--- src/rtl/ps2_scancode_rx_if.sv ---
// PS/2 receiver link bundle: raw lines in, decoded scancode events out.
// master drives the PS/2 lines and consumes events; slave is the receiver.
interface ps2_scancode_rx_if;
  logic       ps2_clk;
  logic       ps2_dat;
  logic       raw_valid;
  logic [7:0] raw_byte;
  logic       key_strobe;
  logic [7:0] key_code;
  logic       key_ext;
  logic       key_rel;
  logic       frame_err;
  logic       busy;

  modport master (
    output ps2_clk, ps2_dat,
    input  raw_valid, raw_byte, key_strobe, key_code,
    input  key_ext, key_rel, frame_err, busy
  );

  modport slave (
    input  ps2_clk, ps2_dat,
    output raw_valid, raw_byte, key_strobe, key_code,
    output key_ext, key_rel, frame_err, busy
  );
endinterface

--- src/rtl/ps2_scancode_rx.sv ---
// PS/2 keyboard receiver: sync, deglitch, deframe, parity/stop check,
// E0/F0 prefix folding into flags on the final key code.
module ps2_scancode_rx #(
  parameter int CLK_HZ     = 50000000,
  parameter int FILTER_LEN = 8,
  parameter int TIMEOUT_US = 2000
) (
  input  logic              clk_sys,
  input  logic              reset,
  ps2_scancode_rx_if.slave  bus
);

  localparam int TO_MAX = (CLK_HZ / 1000000) * TIMEOUT_US;
  localparam int TO_W   = $clog2(TO_MAX + 1);

  typedef enum logic [1:0] {
    IDLE,
    DATA,
    PARITY,
    STOP
  } state_t;

  logic            clk_s1_q, clk_s2_q;
  logic            dat_s1_q, dat_s2_q;
  logic [3:0]      fcnt_q, fcnt_d;
  logic            filt_q, filt_d;
  logic            filt_prev_q;
  logic            fall;

  state_t          state_q, state_d;
  logic [2:0]      bcnt_q, bcnt_d;
  logic [7:0]      shreg_q, shreg_d;
  logic            par_q, par_d;
  logic [TO_W-1:0] to_q, to_d;
  logic            to_hit;
  logic            frame_done;
  logic            frame_ok;

  logic            ext_q, ext_d;
  logic            rel_q, rel_d;
  logic            raw_valid_q, raw_valid_d;
  logic [7:0]      raw_byte_q, raw_byte_d;
  logic            key_strobe_q, key_strobe_d;
  logic [7:0]      key_code_q, key_code_d;
  logic            key_ext_q, key_ext_d;
  logic            key_rel_q, key_rel_d;
  logic            frame_err_q, frame_err_d;
  logic            is_e0, is_f0, is_key;

  // Two-flop synchronisers; lines idle high
  always_ff @(posedge clk_sys or posedge reset) begin
    if (reset) begin
      clk_s1_q <= 1'b1;
      clk_s2_q <= 1'b1;
      dat_s1_q <= 1'b1;
      dat_s2_q <= 1'b1;
    end else begin
      clk_s1_q <= bus.ps2_clk;
      clk_s2_q <= clk_s1_q;
      dat_s1_q <= bus.ps2_dat;
      dat_s2_q <= dat_s1_q;
    end
  end

  // Run filter: flip only after FILTER_LEN consecutive opposite samples
  always_comb begin
    fcnt_d = '0;
    filt_d = filt_q;
    if (clk_s2_q != filt_q) begin
      if (fcnt_q == 4'(FILTER_LEN - 1)) filt_d = ~filt_q;
      else fcnt_d = fcnt_q + 4'd1;
    end
  end

  // Filter state and previous filtered level for edge detect
  always_ff @(posedge clk_sys or posedge reset) begin
    if (reset) begin
      fcnt_q      <= '0;
      filt_q      <= 1'b1;
      filt_prev_q <= 1'b1;
    end else begin
      fcnt_q      <= fcnt_d;
      filt_q      <= filt_d;
      filt_prev_q <= filt_q;
    end
  end

  assign fall   = filt_prev_q & ~filt_q;
  assign to_hit = (state_q != IDLE) && (to_q == TO_W'(TO_MAX));

  // Frame FSM next state; timeout takes priority over a same-cycle fall
  always_comb begin
    state_d    = state_q;
    bcnt_d     = bcnt_q;
    shreg_d    = shreg_q;
    par_d      = par_q;
    frame_done = 1'b0;
    frame_ok   = 1'b0;
    if (to_hit) begin
      state_d = IDLE;
    end else if (fall) begin
      unique case (state_q)
        IDLE: begin
          if (!dat_s2_q) begin
            state_d = DATA;
            bcnt_d  = '0;
          end
        end
        DATA: begin
          shreg_d = {dat_s2_q, shreg_q[7:1]};
          bcnt_d  = bcnt_q + 3'd1;
          if (bcnt_q == 3'd7) state_d = PARITY;
        end
        PARITY: begin
          par_d   = dat_s2_q;
          state_d = STOP;
        end
        STOP: begin
          state_d    = IDLE;
          frame_done = 1'b1;
          frame_ok   = dat_s2_q & (^{shreg_q, par_q});
        end
        default: state_d = IDLE;
      endcase
    end
  end

  // Inter-edge gap counter; saturates, cleared by edges and in IDLE
  always_comb begin
    to_d = to_q;
    if (state_q == IDLE || fall) to_d = '0;
    else if (to_q != TO_W'(TO_MAX)) to_d = to_q + TO_W'(1);
  end

  assign is_e0  = (shreg_q == 8'hE0);
  assign is_f0  = (shreg_q == 8'hF0);
  assign is_key = frame_ok & ~is_e0 & ~is_f0;

  // Output/prefix-flag next state, all registered one cycle after the stop fall
  always_comb begin
    raw_valid_d  = frame_ok;
    raw_byte_d   = frame_ok ? shreg_q : raw_byte_q;
    key_strobe_d = is_key;
    key_code_d   = is_key ? shreg_q : key_code_q;
    key_ext_d    = is_key ? ext_q : key_ext_q;
    key_rel_d    = is_key ? rel_q : key_rel_q;
    frame_err_d  = to_hit | (frame_done & ~frame_ok);
    ext_d        = ext_q;
    rel_d        = rel_q;
    if (frame_ok && is_e0) begin
      ext_d = 1'b1;
    end else if (frame_ok && is_f0) begin
      rel_d = 1'b1;
    end else if (is_key || frame_err_d) begin
      ext_d = 1'b0;
      rel_d = 1'b0;
    end
  end

  // State and output registers
  always_ff @(posedge clk_sys or posedge reset) begin
    if (reset) begin
      state_q      <= IDLE;
      bcnt_q       <= '0;
      shreg_q      <= '0;
      par_q        <= 1'b0;
      to_q         <= '0;
      ext_q        <= 1'b0;
      rel_q        <= 1'b0;
      raw_valid_q  <= 1'b0;
      raw_byte_q   <= 8'h00;
      key_strobe_q <= 1'b0;
      key_code_q   <= 8'h00;
      key_ext_q    <= 1'b0;
      key_rel_q    <= 1'b0;
      frame_err_q  <= 1'b0;
    end else begin
      state_q      <= state_d;
      bcnt_q       <= bcnt_d;
      shreg_q      <= shreg_d;
      par_q        <= par_d;
      to_q         <= to_d;
      ext_q        <= ext_d;
      rel_q        <= rel_d;
      raw_valid_q  <= raw_valid_d;
      raw_byte_q   <= raw_byte_d;
      key_strobe_q <= key_strobe_d;
      key_code_q   <= key_code_d;
      key_ext_q    <= key_ext_d;
      key_rel_q    <= key_rel_d;
      frame_err_q  <= frame_err_d;
    end
  end

  assign bus.raw_valid  = raw_valid_q;
  assign bus.raw_byte   = raw_byte_q;
  assign bus.key_strobe = key_strobe_q;
  assign bus.key_code   = key_code_q;
  assign bus.key_ext    = key_ext_q;
  assign bus.key_rel    = key_rel_q;
  assign bus.frame_err  = frame_err_q;
  assign bus.busy       = (state_q != IDLE);

endmodule
--- src/flat_wrapper.sv ---
// flat-port wrapper written by rule: the top's interface ports become plain ports
module ps2_scancode_rx_flat 
#(
  parameter int CLK_HZ     = 50000000,
  parameter int FILTER_LEN = 8,
  parameter int TIMEOUT_US = 2000
)
  (clk_sys, reset, bus_ps2_clk, bus_ps2_dat, bus_raw_valid, bus_raw_byte, bus_key_strobe, bus_key_code, bus_key_ext, bus_key_rel, bus_frame_err, bus_busy);
  ps2_scancode_rx_if bus_i ();
  input  logic clk_sys;
  input  logic reset;
  input wire logic [$bits(bus_i.ps2_clk)-1:0] bus_ps2_clk;
  input wire logic [$bits(bus_i.ps2_dat)-1:0] bus_ps2_dat;
  output wire logic [$bits(bus_i.raw_valid)-1:0] bus_raw_valid;
  output wire logic [$bits(bus_i.raw_byte)-1:0] bus_raw_byte;
  output wire logic [$bits(bus_i.key_strobe)-1:0] bus_key_strobe;
  output wire logic [$bits(bus_i.key_code)-1:0] bus_key_code;
  output wire logic [$bits(bus_i.key_ext)-1:0] bus_key_ext;
  output wire logic [$bits(bus_i.key_rel)-1:0] bus_key_rel;
  output wire logic [$bits(bus_i.frame_err)-1:0] bus_frame_err;
  output wire logic [$bits(bus_i.busy)-1:0] bus_busy;
  assign bus_i.ps2_clk = bus_ps2_clk;
  assign bus_i.ps2_dat = bus_ps2_dat;
  assign bus_raw_valid = bus_i.raw_valid;
  assign bus_raw_byte = bus_i.raw_byte;
  assign bus_key_strobe = bus_i.key_strobe;
  assign bus_key_code = bus_i.key_code;
  assign bus_key_ext = bus_i.key_ext;
  assign bus_key_rel = bus_i.key_rel;
  assign bus_frame_err = bus_i.frame_err;
  assign bus_busy = bus_i.busy;
  ps2_scancode_rx #(.CLK_HZ(CLK_HZ), .FILTER_LEN(FILTER_LEN), .TIMEOUT_US(TIMEOUT_US)) u_core (.clk_sys(clk_sys), .reset(reset), .bus(bus_i));
endmodule
--- config.mk ---
export PLATFORM = ihp-sg13g2
export DESIGN_NAME = ps2_scancode_rx_flat
export DESIGN_NICKNAME = d
export VERILOG_FILES = /design/src/rtl/ps2_scancode_rx_if.sv /design/src/rtl/ps2_scancode_rx.sv /design/src/flat_wrapper.sv
export SDC_FILE = /design/constraint.sdc
export NUM_CORES = 1
export LEC_CHECK = 0
export BUFFER_PORTS_ARGS = -buffer_cell sg13g2_buf_2
export CAP_MARGIN = 30
export CORE_ASPECT_RATIO = 0.7
export CORE_MARGIN = 20
export CORE_UTILIZATION = 30
export DETAILED_ROUTE_END_ITERATION = 12
export PLACE_DENSITY = 0.54
export SYNTH_ARGS = -nofsm -noshare
export SYNTH_HDL_FRONTEND = slang
export SYNTH_SLANG_ARGS = --single-unit
--- constraint.sdc ---
create_clock -name clk_sys -period 3.5 [get_ports clk_sys]
set_clock_uncertainty 0.05 [all_clocks]
set_input_delay 0.525 -clock clk_sys [delete_from_list [all_inputs] [get_ports clk_sys]]
set_output_delay 0.525 -clock clk_sys [all_outputs]
set_load 0.02 [all_outputs]
--- ihp-sg13g2_excerpts/config.mk ---
# Excerpt of ihp-sg13g2/config.mk
# The design's config.mk overrides what is set with ?=.
export DONT_USE_CELLS += \
sg13g2_lgcp_1 \
sg13g2_sighold \
sg13g2_slgcp_1 \
sg13g2_dfrbp_2
export IO_PLACER_V ?= Metal2
export IO_PLACER_H ?= Metal3
export MIN_ROUTING_LAYER    ?= Metal2
export MAX_ROUTING_LAYER    ?= Metal5
--- ihp-sg13g2_excerpts/tech.lef ---
# Excerpt of ihp-sg13g2/lef/sg13g2_tech.lef
LAYER Metal1
  TYPE ROUTING ;
  DIRECTION HORIZONTAL ;
  PITCH 0.42 ;
  WIDTH 0.16 ;
END Metal1
LAYER Metal2
  TYPE ROUTING ;
  DIRECTION VERTICAL ;
  PITCH 0.48 ;
  WIDTH 0.20 ;
END Metal2
LAYER Metal3
  TYPE ROUTING ;
  DIRECTION HORIZONTAL ;
  PITCH 0.42 ;
  WIDTH 0.20 ;
END Metal3
LAYER Metal4
  TYPE ROUTING ;
  DIRECTION VERTICAL ;
  PITCH 0.48 ;
  WIDTH 0.20 ;
END Metal4
LAYER Metal5
  TYPE ROUTING ;
  DIRECTION HORIZONTAL ;
  PITCH 0.42 ;
  WIDTH 0.20 ;
END Metal5
# Excerpt of ihp-sg13g2/lef/sg13g2_stdcell.lef
SITE CoreSite
  CLASS CORE ;
  SIZE 0.48 BY 3.78 ;
END CoreSite
--- ihp-sg13g2_excerpts/setRC.tcl ---
# Excerpt of ihp-sg13g2/setRC.tcl
# kohm/um and pF/um, for estimates until the routed wires are extracted.
set_layer_rc -layer Metal2 -resistance 2.53519E-03 -capacitance 1.69121E-04
set_layer_rc -layer Metal3 -resistance 1.54329E-03 -capacitance 1.82832E-04
set_layer_rc -layer Metal4 -resistance 6.31424E-04 -capacitance 1.66454E-04
set_layer_rc -layer Metal5 -resistance 6.84051E-04 -capacitance 8.57431E-05
set_wire_rc -signal -resistance 2.07259E-03 -capacitance 1.73072E-04
set_wire_rc -clock -resistance 2.48603E-03 -capacitance 1.44812E-04
--- ihp-sg13g2_excerpts/cells.lib ---
/* An excerpt, not the whole library; the values are those that the flow read. It holds, for a
   selection of cell families, the type with the most instances after synthesis of run 1. It also
   covers part of the worst setup path after synthesis of run 1. Delay tables are given for some
   arcs of that path, cut to the rows and columns near its slews and loads. Where several tables fit
   an arc's edges, the slowest sets its delay; tables that set no delay on this path are left out.
   Further tables are examples, with their first few index points only. Everything else is left out.
   */
/* ihp-sg13g2/lib/sg13g2_stdcell_typ_1p20V_25C.lib */
library (sg13g2_stdcell_typ_1p20V_25C) {
  delay_model : table_lookup;
  capacitive_load_unit (1,pf);
  leakage_power_unit : "1pW";
  time_unit : "1ns";
  voltage_unit : "1V";
  nom_temperature : 25;
  nom_voltage : 1.2;
  operating_conditions (sg13g2_stdcell_typ_1p20V_25C) {
    process : 1;
    temperature : 25;
    voltage : 1.2;
  }
  lu_table_template (TIMING_DELAY_7x7ds1) {
    variable_1 : input_net_transition;
    variable_2 : total_output_net_capacitance;
  }
  power_lut_template (passive_POWER_7x1ds1) {
    variable_1 : input_transition_time;
  }
  cell (sg13g2_dfrbpq_1) {
    area : 48.9888;
    cell_leakage_power : 510.516;
    pin (Q) {
      direction : "output";
      function : "IQ";
      timing () {
        related_pin : "CLK";
        timing_sense : non_unate;
        timing_type : rising_edge;
        cell_rise (TIMING_DELAY_7x7ds1) {
          index_1 ("0.0186, 0.0966, 0.174");
          index_2 ("0.001, 0.0234, 0.039");
          values ( \
            "0.156312, 0.221556, 0.264872", \
            "0.193883, 0.259702, 0.303134", \
            "0.219552, 0.28525, 0.328671" \
          );
        }
      }
    }
    pin (CLK) {
      direction : "input";
      capacitance : 0.00276968;
      internal_power () {
        rise_power (passive_POWER_7x1ds1) {
          index_1 ("0.0186, 0.0966");
          values ( \
            "0.0110468, 0.0106605" \
          );
        }
      }
    }
    pin (D) {
      direction : "input";
      capacitance : 0.00141962;
    }
    pin (RESET_B) {
      direction : "input";
      capacitance : 0.00508666;
    }
    ff (IQ,IQN) {
      clear : "RESET_B'";
      clocked_on : "CLK";
      next_state : "D";
    }
  }
  cell (sg13g2_inv_4) {
    area : 10.8864;
    pin (Y) {
      direction : "output";
      function : "!(A)";
      timing () {
        related_pin : "A";
        timing_sense : negative_unate;
        timing_type : combinational;
        cell_rise (TIMING_DELAY_7x7ds1) {
          index_1 ("0.0186, 0.0966, 0.174");
          index_2 ("0.001, 0.0936, 0.156");
          values ( \
            "0.01671, 0.0844096, 0.127816", \
            "0.031066, 0.126824, 0.17191", \
            "0.0379709, 0.16034, 0.210845" \
          );
        }
      }
    }
    pin (A) {
      direction : "input";
      capacitance : 0.0112211;
    }
  }
  cell (sg13g2_mux2_1) {
    area : 18.144;
    pin (X) {
      direction : "output";
      function : "(!S*A0)+(S*A1)";
      timing () {
        related_pin : "S";
        timing_sense : negative_unate;
        timing_type : combinational;
        when : "(A0 * !A1)";
        cell_fall (TIMING_DELAY_7x7ds1) {
          index_1 ("0.0186, 0.0966, 0.174");
          index_2 ("0.001, 0.0234");
          values ( \
            "0.138607, 0.204684", \
            "0.171992, 0.237997", \
            "0.193266, 0.259153" \
          );
        }
      }
    }
    pin (A0) {
      direction : "input";
      capacitance : 0.00278055;
    }
    pin (A1) {
      direction : "input";
      capacitance : 0.00288461;
    }
    pin (S) {
      direction : "input";
      capacitance : 0.00505031;
    }
  }
  cell (sg13g2_nand2_2) {
    area : 10.8864;
    pin (Y) {
      direction : "output";
      function : "!(A*B)";
      timing () {
        related_pin : "B";
        timing_sense : negative_unate;
        timing_type : combinational;
        cell_fall (TIMING_DELAY_7x7ds1) {
          index_1 ("0.0966, 0.174, 0.3294, 0.6408");
          index_2 ("0.001, 0.0468, 0.078");
          values ( \
            "0.0573555, 0.170153, 0.237361", \
            "0.0707263, 0.201703, 0.271956", \
            "0.0874377, 0.253501, 0.332187", \
            "0.109149, 0.33448, 0.431088" \
          );
        }
      }
    }
    pin (A) {
      direction : "input";
      capacitance : 0.00559162;
    }
    pin (B) {
      direction : "input";
      capacitance : 0.00571313;
    }
  }
  cell (sg13g2_nand3_1) {
    area : 9.072;
    cell_leakage_power : 87.1848;
    pin (Y) {
      direction : "output";
      function : "!(A*B*C)";
    }
    pin (A) {
      direction : "input";
      capacitance : 0.00287977;
    }
    pin (B) {
      direction : "input";
      capacitance : 0.00300949;
    }
    pin (C) {
      direction : "input";
      capacitance : 0.00297917;
    }
  }
  cell (sg13g2_nor2_1) {
    area : 7.2576;
    cell_leakage_power : 82.9235;
    pin (Y) {
      direction : "output";
      function : "!(A+B)";
    }
    pin (A) {
      direction : "input";
      capacitance : 0.00304068;
    }
    pin (B) {
      direction : "input";
      capacitance : 0.00291906;
    }
  }
  cell (sg13g2_o21ai_1) {
    area : 9.072;
    cell_leakage_power : 126.64;
    pin (Y) {
      direction : "output";
      function : "!((A1+A2)*B1)";
    }
    pin (A1) {
      direction : "input";
      capacitance : 0.00337155;
    }
    pin (A2) {
      direction : "input";
      capacitance : 0.0033406;
    }
    pin (B1) {
      direction : "input";
      capacitance : 0.00320963;
    }
  }
  cell (sg13g2_xnor2_1) {
    area : 14.5152;
    pin (Y) {
      direction : "output";
      function : "!(A^B)";
      timing () {
        related_pin : "B";
        timing_sense : positive_unate;
        timing_type : combinational;
        when : "A";
        cell_rise (TIMING_DELAY_7x7ds1) {
          index_1 ("0.0186, 0.0966, 0.174");
          index_2 ("0.001, 0.0234, 0.039");
          values ( \
            "0.0680719, 0.134896, 0.177704", \
            "0.100331, 0.168662, 0.211868", \
            "0.121679, 0.190904, 0.234317" \
          );
        }
      }
      timing () {
        related_pin : "B";
        timing_sense : non_unate;
        timing_type : combinational;
        cell_rise (TIMING_DELAY_7x7ds1) {
          index_1 ("0.0186, 0.0966, 0.174, 0.3294");
          index_2 ("0.001, 0.0234, 0.039");
          values ( \
            "0.04714, 0.18021, 0.270233", \
            "0.0754391, 0.216223, 0.306536", \
            "0.0931871, 0.250497, 0.341779", \
            "0.117208, 0.310498, 0.410206" \
          );
        }
      }
    }
    pin (A) {
      direction : "input";
      capacitance : 0.00562179;
    }
    pin (B) {
      direction : "input";
      capacitance : 0.00508831;
    }
  }
}
-- After elaboration in Yosys (flattened, before gate mapping)
Cells that the tools add are included.
- add/subtract/negate cells: 3
- bitwise logic cells: 12
- equality and inequality tests: 14
- reduce and logical (&&, ||, !) cells: 20
- muxes and demuxes: 21
- operators with widths (cell ; count):
    17-bit two-way mux ; 2
    17-bit by 1-bit adder with 17-bit output (second input constant) ; 1
    17-bit equality test (second input constant) ; 1
    17-bit != test (second input constant) ; 1
    8-bit equality test (second input constant) ; 2
    2-bit nonzero test ; 6
    1-bit two-way mux ; 10
    3-bit AND reduction ; 3
    9-bit parity ; 1
    2-bit two-way mux ; 4
    4-bit two-way mux ; 2
    2-bit case mux with 4 select lines ; 1
    1-bit NOT ; 6
    3-bit case mux with 2 select lines ; 1
    2-bit AND reduction ; 3
    1-bit bitwise AND ; 5
    4-bit by 1-bit adder with 4-bit output (second input constant) ; 1
    2-bit equality test (second input constant) ; 2
    4-bit by 3-bit equality test with 1-bit output (second input constant) ; 1
    4-bit AND reduction ; 1
    3-bit by 1-bit adder with 3-bit output (second input constant) ; 1
    3-bit equality test (second input constant) ; 1
    1-bit logical AND ; 3
    3-bit two-way mux ; 1
    9 further kinds ; 10
- register bits: 64
- word-level logic and storage cells: 91
- output and inout bits: 22
- input port bits: 4

-- Depth between registers and ports, before layout
Gate-level depths: netlist of run 1.
- depth in word-level cells: 12
- gate-level depth with buffers: 8
- depth with buffers taken out: 7

-- Least setup slack after synthesis of run 1
OpenSTA, ideal clock, no wires.
- path type: register to register
- start point: reg u_core.shreg_q[4]
- end point: reg u_core.raw_byte_q[4] (netlist: u_core.bus.raw_byte[4])
- cell stages (with the launch flop): 8
- required time: 3.328 ns
- arrival: 1.176 ns
- library setup time: 0.122 ns
- clock period less this slack: 1.348 ns
- slack: 2.152 ns
- buffers on the path: 0
- cell sequence: dfrbpq_1 -> xnor2_1 -> xnor2_1 -> xnor2_1 -> xnor2_1 -> nand2_2 -> inv_4 -> mux2_1
- cells in the longest elaborated chain, start to end: 5
- ends and longest elaborated chain (element ; line ; text):
    from (decl) ; ps2_scancode_rx.sv:32 ; logic [7:0] shreg_q, shreg_d;
    from (signal assigned) ; ps2_scancode_rx.sv:180 ; shreg_q <= shreg_d;
    9-bit parity ; ps2_scancode_rx.sv:121 ; frame_ok = dat_s2_q & (^{shreg_q, par_q});
    1-bit bitwise AND ; ps2_scancode_rx.sv:121 ;
    1-bit two-way mux ; ps2_scancode_rx.sv:102 ; unique case (state_q)
    1-bit two-way mux ; ps2_scancode_rx.sv:101 ; end else if (fall) begin
    1-bit two-way mux ; ps2_scancode_rx.sv:99 ; if (to_hit) begin
    via u_core.frame_ok ; ps2_scancode_rx.sv:37 ; logic frame_ok;
    to (signal assigned) ; ps2_scancode_rx.sv:186 ; raw_byte_q <= raw_byte_d;
    to (decl) ; ps2_scancode_rx.sv:42 ; logic [7:0] raw_byte_q, raw_byte_d;
The timed path passes the listed nets, and every way through them passes these cells.
A chain may end at the register's enable or synchronous reset.

-- Worst setup path in the final report of run 1
- start point: reg u_core.filt_q
- end point: reg u_core.key_code_q[4] (netlist: u_core.bus.key_code[4])
- cells in the longest elaborated chain, start to end: 6
- ends and longest elaborated chain (element ; line ; text):
    from (decl) ; ps2_scancode_rx.sv:26 ; logic filt_q, filt_d;
    from (signal assigned) ; ps2_scancode_rx.sv:83 ; filt_q <= filt_d;
    1-bit NOT ; ps2_scancode_rx.sv:88 ; assign fall = filt_prev_q & ~filt_q;
    1-bit bitwise AND ; ps2_scancode_rx.sv:88 ;
    1-bit two-way mux ; ps2_scancode_rx.sv:101 ;
    1-bit two-way mux ; ps2_scancode_rx.sv:99 ;
    1-bit bitwise AND (2 in series) ; ps2_scancode_rx.sv:137 ; assign is_key = frame_ok & ~is_e0 & ~is_f0;
    to (signal assigned) ; ps2_scancode_rx.sv:188 ; key_code_q <= key_code_d;
    to (decl) ; ps2_scancode_rx.sv:44 ; logic [7:0] key_code_q, key_code_d;
Every way passes these cells.

-- The excerpt's cells in the synthesized netlist of run 1
- cells by type (library cell ; count ; area (um2)):
    dfrbpq_1 ; 64 ; 3135.3
    nor2_1 ; 22 ; 159.7
    o21ai_1 ; 20 ; 181.4
    nand3_1 ; 18 ; 163.3
    xnor2_1 ; 13 ; 188.7
    mux2_1 ; 12 ; 217.7
    inv_4 ; 1 ; 10.9
    nand2_2 ; 1 ; 10.9
    other types (21) ; 106 ; 1066.9
    all cells ; 257 ; 5134.8

-- Worst setup path after synthesis of run 1, arc by arc
OpenSTA, ideal clock, no wires.
- path type: register to register
- launch clock arrival: 0.0000 ns
- arc by arc (library cell ; timing arc ; edges ; slew at the input (ns) ; fanout ; load (pF) ; cell delay (ns) ; output arrival (ns)):
    dfrbpq_1 ; CLK -> Q ; rise -> rise ; 0.0000 ; 6 ; 0.0208 ; 0.2049 ; 0.2049
    xnor2_1 ; A -> Y ; rise -> rise ; 0.0931 ; 1 ; 0.0051 ; 0.1152 ; 0.3201
    xnor2_1 ; B -> Y ; rise -> rise ; 0.0824 ; 1 ; 0.0051 ; 0.1069 ; 0.4270
    xnor2_1 ; B -> Y ; rise -> rise ; 0.0815 ; 3 ; 0.0137 ; 0.1487 ; 0.5757
    xnor2_1 ; B -> Y ; rise -> rise ; 0.1467 ; 7 ; 0.0246 ; 0.2451 ; 0.8208
    nand2_2 ; B -> Y ; rise -> fall ; 0.2368 ; 3 ; 0.0210 ; 0.1409 ; 0.9617
    inv_4 ; A -> Y ; fall -> rise ; 0.1022 ; 8 ; 0.0288 ; 0.0609 ; 1.0226
    mux2_1 ; S -> X ; rise -> fall ; 0.0502 ; 1 ; 0.0014 ; 0.1534 ; 1.1760
- arrival: 1.1760 ns
- required time: 3.3279 ns
- slack: 2.1519 ns

==> impl_metrics.tcl, run 1 <==
set metrics [dict create \
    status "finished with violations" \
    violations "max-fanout violations" \
    start_util 0.311 \
    slowest_stage "nor3_2" \
    drv_fanout 1 \
    gp_congestion 0.471 \
    insertion_delay_ps 290 \
    h-tree-depth 4 \
    grt_pass1_wl_um 12600 \
    routedWlPerCell_um 25.3 \
    fin_util 0.374 \
    dr_wl_metal3_um 4150 \
    path_class "reg -> reg" \
    grt_pass1_vias 2089 \
    yosysSeqAreaShare 0.611 \
    finalCritPeriodShare 0.473 \
    start_kind "flop" \
    grt_overflow 0 \
    busiest_layer "Metal2" \
    synth_cells 257 \
    synth-seq-cells 64 \
    core_um2 16500 \
    cp_max_fo 8 \
    fin_nets 315 \
    fin_tns_setup_ps 0 \
    drive_gt1_frac 0.165 \
    setup_ws_ps 1850 \
    irDropWorstVdd_v 0.00703 \
    synth_top_area_cell "dfrbpq_1" \
    metal2_usage 0.0799 \
    rows 28 \
    cts.sink_count 64 \
    metal2_length_um 3590 \
    yosysTopAreaCellShare 0.611 \
    cts_made_buffers 17 \
    critical-path-top-delay-family "simple AND/OR/NAND/NOR gates" \
    yosysMostFrequentCell "dfrbpq_1" \
    crit_chain "nor2b_1 -> nand3_1 -> nor3_2 -> and2_1 -> buf_1 -> mux2_2" \
    power.total_mw 2.25 \
    wirelength_um 7810 \
    cts_setup_buffers 0 \
    syn_nets 261 \
    grt_max_degree 17 \
    antenna_found_initial 0 \
    p_leak_nw 688 \
    vias_per_cell 6.24 \
    antenna_cells 0 \
    drc 0 \
    critPathRequiredTime_ps 3620 \
    synth_area_per_cell_um2 20.0 \
    pre_cts_slack_ps 1830 \
    vias 1927 \
    synth-main-ff-cell "dfrbpq_1" \
    rsz0062_at_grt "false" \
    arrival_ps 1780 \
    metal3_usage 0.0757 \
    drv_slew 0 \
    tightest_slew_ps 337 \
    dp.cells 292 \
    nFillCells 1012 \
    initialDrtViolationCount 82 \
    synthDistinctLibCells 29 \
    yosysWarnings 1 \
    antenna_left 0 \
    syn_to_final_growth_pct 20.1 \
    holdBufCountCts 0 \
    syn_area_um2 5130 \
    final-instance-count-excl-fill 309 \
    hold_viol_final 0 \
    max_freq_mhz 604 \
    slowest_delay_ps 260 \
    ys_top_cells_by_count "64 x dfrbpq_1, 22 x nor2_1, 20 x o21ai_1" \
    dieArea_um2 29300 \
    cp_num_buf_inv 1 \
    cts_tree "done" \
    end_kind "flop" \
    grtUsageTotal 0.0389 \
    clockRootBuffer "buf_8" \
    place_hpwl_um 5860 \
    metal4_usage 0 \
    multi_input_area_um2 1850 \
    cts.clk_slew.worst_paths_ps 30 \
    setup_viol 0 \
    ioPinCount 26 \
    r2r_slack_ps 1850 \
    hp-class "reg -> reg" \
    io_buffers 25 \
    fin_crit_ps 1650 \
    register_area_um2 3140 \
    wl_metal4_um 67 \
    n_tap_cell 0 \
    die_h_um 149 \
    cts_resized 0 \
    relSlewSlack 0.866 \
    maxCapViolations 0 \
    firstDrtPassIters 4 \
    synth_area_leaders "dfrbpq_1 61%, mux2_1 4.2%, xor2_1 4.0%" \
    cts_buffer_depth 2 \
    power.density_nw_per_um2 365 \
    dieWidth_um 196 \
]
==> routing by layer <==
metal / part of all wire / up-vias
Metal1: - / 1028
Metal2: 0.46 / 874
Metal3: 0.53 / 25
Metal4: 0.0086 / 0
Metal5: 0 / -
==> through the flow <==
stage,hold WS (ps),cell area [um2]
floorplan,134,5130
global placement,136,5420
detailed placement,135,5420
CTS,142,6170
global route,146,6170
finish,142,6170
==> cell usage in the layout, fill, tap and decap left out, types with 2 or more instances in the layout <==
master / netlist / final
o21ai_1: 20 / 20
inv_1: 16 / 16
nor2_1: 22 / 22
nand2_1: 18 / 18
a21oi_1: 6 / 6
nand2b_1: 2 / 2
xor2_1: 14 / 14
and2_1: 4 / 4
and3_1: 2 / 2
buf_16: 0 / 16
nor2b_1: 7 / 7
dfrbpq_1: 64 / 64
buf_2: 1 / 25
nor4_1: 3 / 3
nor3_1: 7 / 7
nand3_1: 18 / 18
buf_1: 2 / 15
xnor2_1: 13 / 13
and4_1: 3 / 3
nand4_1: 7 / 7
or2_1: 3 / 3
mux2_1: 12 / 12
mux2_2: 5 / 5
==> worst paths after layout <==
| check | from | endpoint | cells past startpoint |
|---|---|---|---|
| setup / recovery | u_core.filt_q | u_core.bus.key_code[4] | 6 |
| hold / removal | u_core.clk_s1_q | u_core.clk_s2_q | 0 |
| setup reg to reg | u_core.filt_q | u_core.bus.key_code[4] | 6 |
| hold reg to reg | u_core.clk_s1_q | u_core.clk_s2_q | 0 |
| max in group asynchronous | reset | u_core.bus.raw_byte[3] | 5 |
| min in group asynchronous | reset | u_core.state_q[1] | 2 |
==> final cells by class <==
class / instances / area share
sequential: 64 / 0.508
clock buffer: 17 / 0.122
multi-input combinational: 171 / 0.300
timing repair buffer: 40 / 0.0544
inverter: 17 / 0.0159
==> power breakdown <==
part           switching [mW]  internal [mW]
clock network           0.248          0.682
registers              0.0408           1.08
logic                   0.123         0.0790
==> flip-flops by register name, summed over array words and instances, names as in the netlist, 2 cells and up <==
signal               flops
u_core.bcnt_q            3
u_core.bus.key_code      8
u_core.bus.raw_byte      8
u_core.fcnt_q            4
u_core.shreg_q           8
u_core.state_q           2
u_core.to_q             17
==> cells by family after synthesis <==
family	Yosys count	share of synthesized area
mux	17	0.0618
simple gates	100	0.173
flops	64	0.611
xor+xnor	27	0.0763
compound gates	27	0.0484
buf+inv	22	0.0293
Power figures use the tool's default switching activity.
==> run 2, diff against run 1 <==
- PLACE_DENSITY: 0.54 -> 0.56
- clock period: 3.5 -> 1.49 ns (I/O delays scaled with it)
==> impl_metrics.tcl, run 2 (synthesized netlist as in run 1, its figures left out) <==
set metrics [dict create \
    grt_pass1_wl_um 12600 \
    ioPinCount 26 \
    pre_cts_slack_ps 53.1 \
    tightest_slew_ps 228 \
    status "finished with violations" \
    grt_overflow 0 \
    fin_nets 335 \
    relSlewSlack 0.909 \
    initialDrtViolationCount 113 \
    slowest_delay_ps 230 \
    vias 1966 \
    layout_common_cells "64 x dfrbpq_1, 30 x buf_2, 26 x buf_1" \
    io_buffers 25 \
    drc 0 \
    hp-class "in -> async" \
    cp_max_fo 5 \
    power.density_nw_per_um2 837 \
    start_util 0.311 \
    arrival_ps 1530 \
    syn_to_final_growth_pct 24.0 \
    grtUsageTotal 0.0385 \
    cts.sink_count 64 \
    cts.clk_slew.worst_paths_ps 30 \
    setup_viol 0 \
    cts_tree "done" \
    fin_util 0.386 \
    cts_made_buffers 17 \
    firstDrtPassIters 4 \
    drv_fanout 1 \
    antenna_left 0 \
    setup_ws_ps 96.2 \
    gp_congestion 0.466 \
    maxCapViolations 0 \
    p_leak_nw 680 \
    critPathRequiredTime_ps 1620 \
    end_kind "flop" \
    antenna_found_initial 0 \
    dieArea_um2 29300 \
    wirelength_um 7830 \
    grt_max_degree 17 \
    antenna_cells 0 \
    irDropWorstVdd_v 0.00932 \
    insertion_delay_ps 300 \
    hold_viol_final 0 \
    routedWlPerCell_um 23.8 \
    n_tap_cell 0 \
    path_class "reg -> reg" \
    die_h_um 149 \
    drv_slew 0 \
    dieWidth_um 196 \
    cpMostUsedCell "xnor2_1" \
    finalCritPeriodShare 0.935 \
    fin_crit_ps 1390 \
    layout.cells.most_common "dfrbpq_1" \
    max_freq_mhz 717 \
    clockRootBuffer "buf_8" \
    cts_buffer_depth 2 \
    h-tree-depth 4 \
    crit_chain "xnor2_1 -> xnor2_1 -> xnor2_1 -> mux2_2 -> and2_1 -> buf_1 -> mux2_1" \
    drive_gt1_frac 0.182 \
    slowest_stage "dfrbpq_1" \
    rows 28 \
    core_um2 16500 \
    regMostFlops "u_core.to_q" \
    start_kind "flop" \
    place_hpwl_um 5880 \
    grt_pass1_vias 2088 \
    largest_reg_flops 17 \
    violations "max-fanout violations" \
    vias_per_cell 5.98 \
]
==> run 2: layer usage <==
metal	track usage	wire length, um	up-vias
Metal5	0	0	-
Metal4	0	153	0
Metal3	0.0700	3800	28
Metal2	0.0857	3880	867
Metal1	-	-	1071
==> run 2: repair_timing <==
action	CTS	global route
hold endpoints to repair	2	0
hold buffers	2	0
setup buffers	0	4
gates resized for setup	0	2
setup endpoints to repair	0	18
==> run 2: metrics by stage <==
stage | total power, mW | cell area (um2) | cells | hold slack (ps) | TNS, ps
floorplan | 2.99 | 5140 | 257 | 134 | 0
global placement | 3.13 | 5540 | 306 | 136 | 0
detailed placement | 3.14 | 5540 | 306 | 134 | 0
CTS | 5.34 | 6320 | 325 | 142 | 0
global route | 5.51 | 6370 | 329 | 143 | -14.2
finish | 5.33 | 6370 | 329 | 142 | 0
==> run 2: final timing paths <==
check                                   from                     end  slack (ps)  depth (start not counted)
setup reg to reg           u_core.shreg_q[7]  u_core.bus.key_code[6]         100                          7
setup / recovery           u_core.shreg_q[7]  u_core.bus.key_code[6]         100                          7
max in group asynchronous              reset      u_core.bus.key_ext         830                          4
hold / removal                         reset          u_core.to_q[3]         140                          2
hold reg to reg              u_core.clk_s1_q         u_core.clk_s2_q         140                          0
min in group clk_sys         u_core.clk_s1_q         u_core.clk_s2_q         140                          0
==> run 2: power breakdown <==
| part | total (mW) | internal (mW) | switching (mW) |
|---|---|---|---|
| combinational | 0.528 | 0.229 | 0.299 |
| clock | 2.18 | 1.60 | 0.577 |
| sequential | 2.62 | 2.53 | 0.0936 |
==> run 2: final cells by class <==
cell class	instances	area, um2
Timing Repair Buffer	60	523
Clock buffer	17	749
Inverter	17	99.8
Sequential cell	64	3140
Multi-Input combinational cell	171	1860
Fill cell	994	10100
==> run 2: worst max-delay path, delay by kind of cell (launching register included) <==
family	cells	cell delay, ps
xor gates and xnor gates	3	420
DFF	1	230
and+or+nand+nor	1	110
muxes	2	350
buffers and inverters	1	140
==> run 3, diff against run 2 <==
- CORE_ASPECT_RATIO: 0.7 -> unset
- CORE_UTILIZATION: 30 -> 52
- PLACE_DENSITY: 0.56 -> 0.84
==> impl_metrics.tcl, run 3 (synthesized netlist as in run 1, its figures left out) <==
set metrics [dict create \
    maxCapViolations 0 \
    cts_made_buffers 17 \
    drive_gt1_frac 0.170 \
    layout.cells.most_common "dfrbpq_1" \
    critPathRequiredTime_ps 1640 \
    initialDrtViolationCount 89 \
    grt_max_degree 17 \
    fin_tns_setup_ps 0 \
    p_leak_nw 250 \
    dp.cells 304 \
    slowest_stage "dfrbpq_1" \
    rsz0062_at_grt "false" \
    io_buffers 25 \
    firstDrtPassIters 4 \
    h-tree-depth 4 \
    antenna_cells 0 \
    grt_overflow 0 \
    cts.clk_slew.worst_paths_ps 30 \
    metal3_usage 0.0871 \
    place_hpwl_um 5610 \
    drv_fanout 1 \
    dieArea_um2 19400 \
    regMostFlops "u_core.to_q" \
    end_kind "flop" \
    dieWidth_um 139 \
    fin_util 0.638 \
    drv_slew 0 \
    layout_common_cells "64 x dfrbpq_1, 26 x buf_2, 25 x buf_1" \
    cts_resized 0 \
    largest_reg_flops 17 \
    core_um2 9340 \
    r2r_slack_ps 90 \
    metal2_usage 0.153 \
    power.total_mw 4.38 \
    busiest_layer "Metal2" \
    gp_congestion 0.473 \
    cp_max_fo 5 \
    relSlewSlack 0.914 \
    metal4_usage 0 \
    crit_chain "xnor2_1 -> xnor2_1 -> xnor2_1 -> mux2_2 -> and2_1 -> buf_1 -> mux2_2" \
    drc 0 \
    slowest_delay_ps 220 \
    setup_viol 0 \
    start_kind "flop" \
    syn_to_final_growth_pct 16.1 \
    finalCritPeriodShare 0.942 \
    ioPinCount 26 \
    grt_pass1_wl_um 12600 \
    vias_per_cell 6.05 \
    insertion_delay_ps 330 \
    irDropWorstVdd_v 0.00852 \
    cts_tree "done" \
    cpMostUsedCell "xnor2_1" \
    fin_nets 330 \
    hp-class "in -> async" \
    routedWlPerCell_um 23.4 \
    antenna_found_initial 0 \
    rows 25 \
    max_freq_mhz 712 \
    path_class "reg -> reg" \
    grtUsageTotal 0.0580 \
    tightest_slew_ps 216 \
    antenna_left 0 \
    die_h_um 139 \
    final-instance-count-excl-fill 324 \
    fin_crit_ps 1400 \
    violations "max-fanout violations" \
    start_util 0.550 \
    vias 1960 \
    arrival_ps 1560 \
    n_tap_cell 0 \
    wirelength_um 7580 \
    power.density_nw_per_um2 734 \
    status "finished with violations" \
    cts.sink_count 64 \
    grt_pass1_vias 2008 \
    cts_buffer_depth 2 \
    hold_viol_final 0 \
    clockRootBuffer "buf_4" \
]
[run 3: final cells by class]
class | count | area [um2]
Fill cell | 442 | 3380
Sequential cell | 64 | 3140
Multi-Input combinational cell | 171 | 1850
Timing Repair Buffer | 55 | 488
Clock buffer | 17 | 392
Inverter | 17 | 99.8
[run 3: per-layer routing]
metal   up-vias  wire length, um  part of all wire
Metal2      847             4070              0.54
Metal3       45             3290              0.43
Metal5        -               20            0.0026
Metal1     1062                -                 -
Metal4        6              200             0.026
[run 3: repair_timing]
item | CTS | global route
hold buffers | 2 | 0
setup buffers | 0 | 1
setup endpoints to repair | 0 | 6
hold endpoints to repair | 2 | 0
[run 3: per-stage QoR]
| stage | setup slack [ps] | instance area, um2 | hold slack [ps] |
|---|---|---|---|
| 4_1_cts | 68.0 | 5960 | 111 |
| 6_report | 86.2 | 5960 | 118 |
| 3_3_place_gp | 141 | 5530 | 134 |
| 3_5_place_dp | 77.2 | 5530 | 136 |
| 2_1_floorplan | 142 | 5140 | 134 |
| 5_1_grt | 0.336 | 5960 | 98.4 |
[run 3: path summary, 6_finish.rpt]
kind,start,to,depth (start not counted)
max in group asynchronous,reset,u_core.shreg_q[3],4
min in group clk_sys,u_core.dat_s1_q,u_core.dat_s2_q,0
setup reg to reg,u_core.shreg_q[7],u_core.bus.key_code[4],7
hold / removal,reset,u_core.to_q[16],2
setup / recovery,u_core.shreg_q[7],u_core.bus.key_code[4],7
hold reg to reg,u_core.dat_s1_q,u_core.dat_s2_q,0
[run 3: power breakdown]
part | total (mW) | switching [mW] | internal (mW)
logic | 0.498 | 0.282 | 0.217
clock network | 1.25 | 0.445 | 0.806
registers | 2.63 | 0.104 | 2.53
total | 4.38 | 0.830 | 3.55
[run 3: critical path, delay by kind of cell (launching register included)]
kind	cells	cell delay [ps]
multiplexers	2	360
flip-flops	1	220
buffers and inverters	1	140
XOR/XNOR	3	410
AND/OR/NAND/NOR	1	100
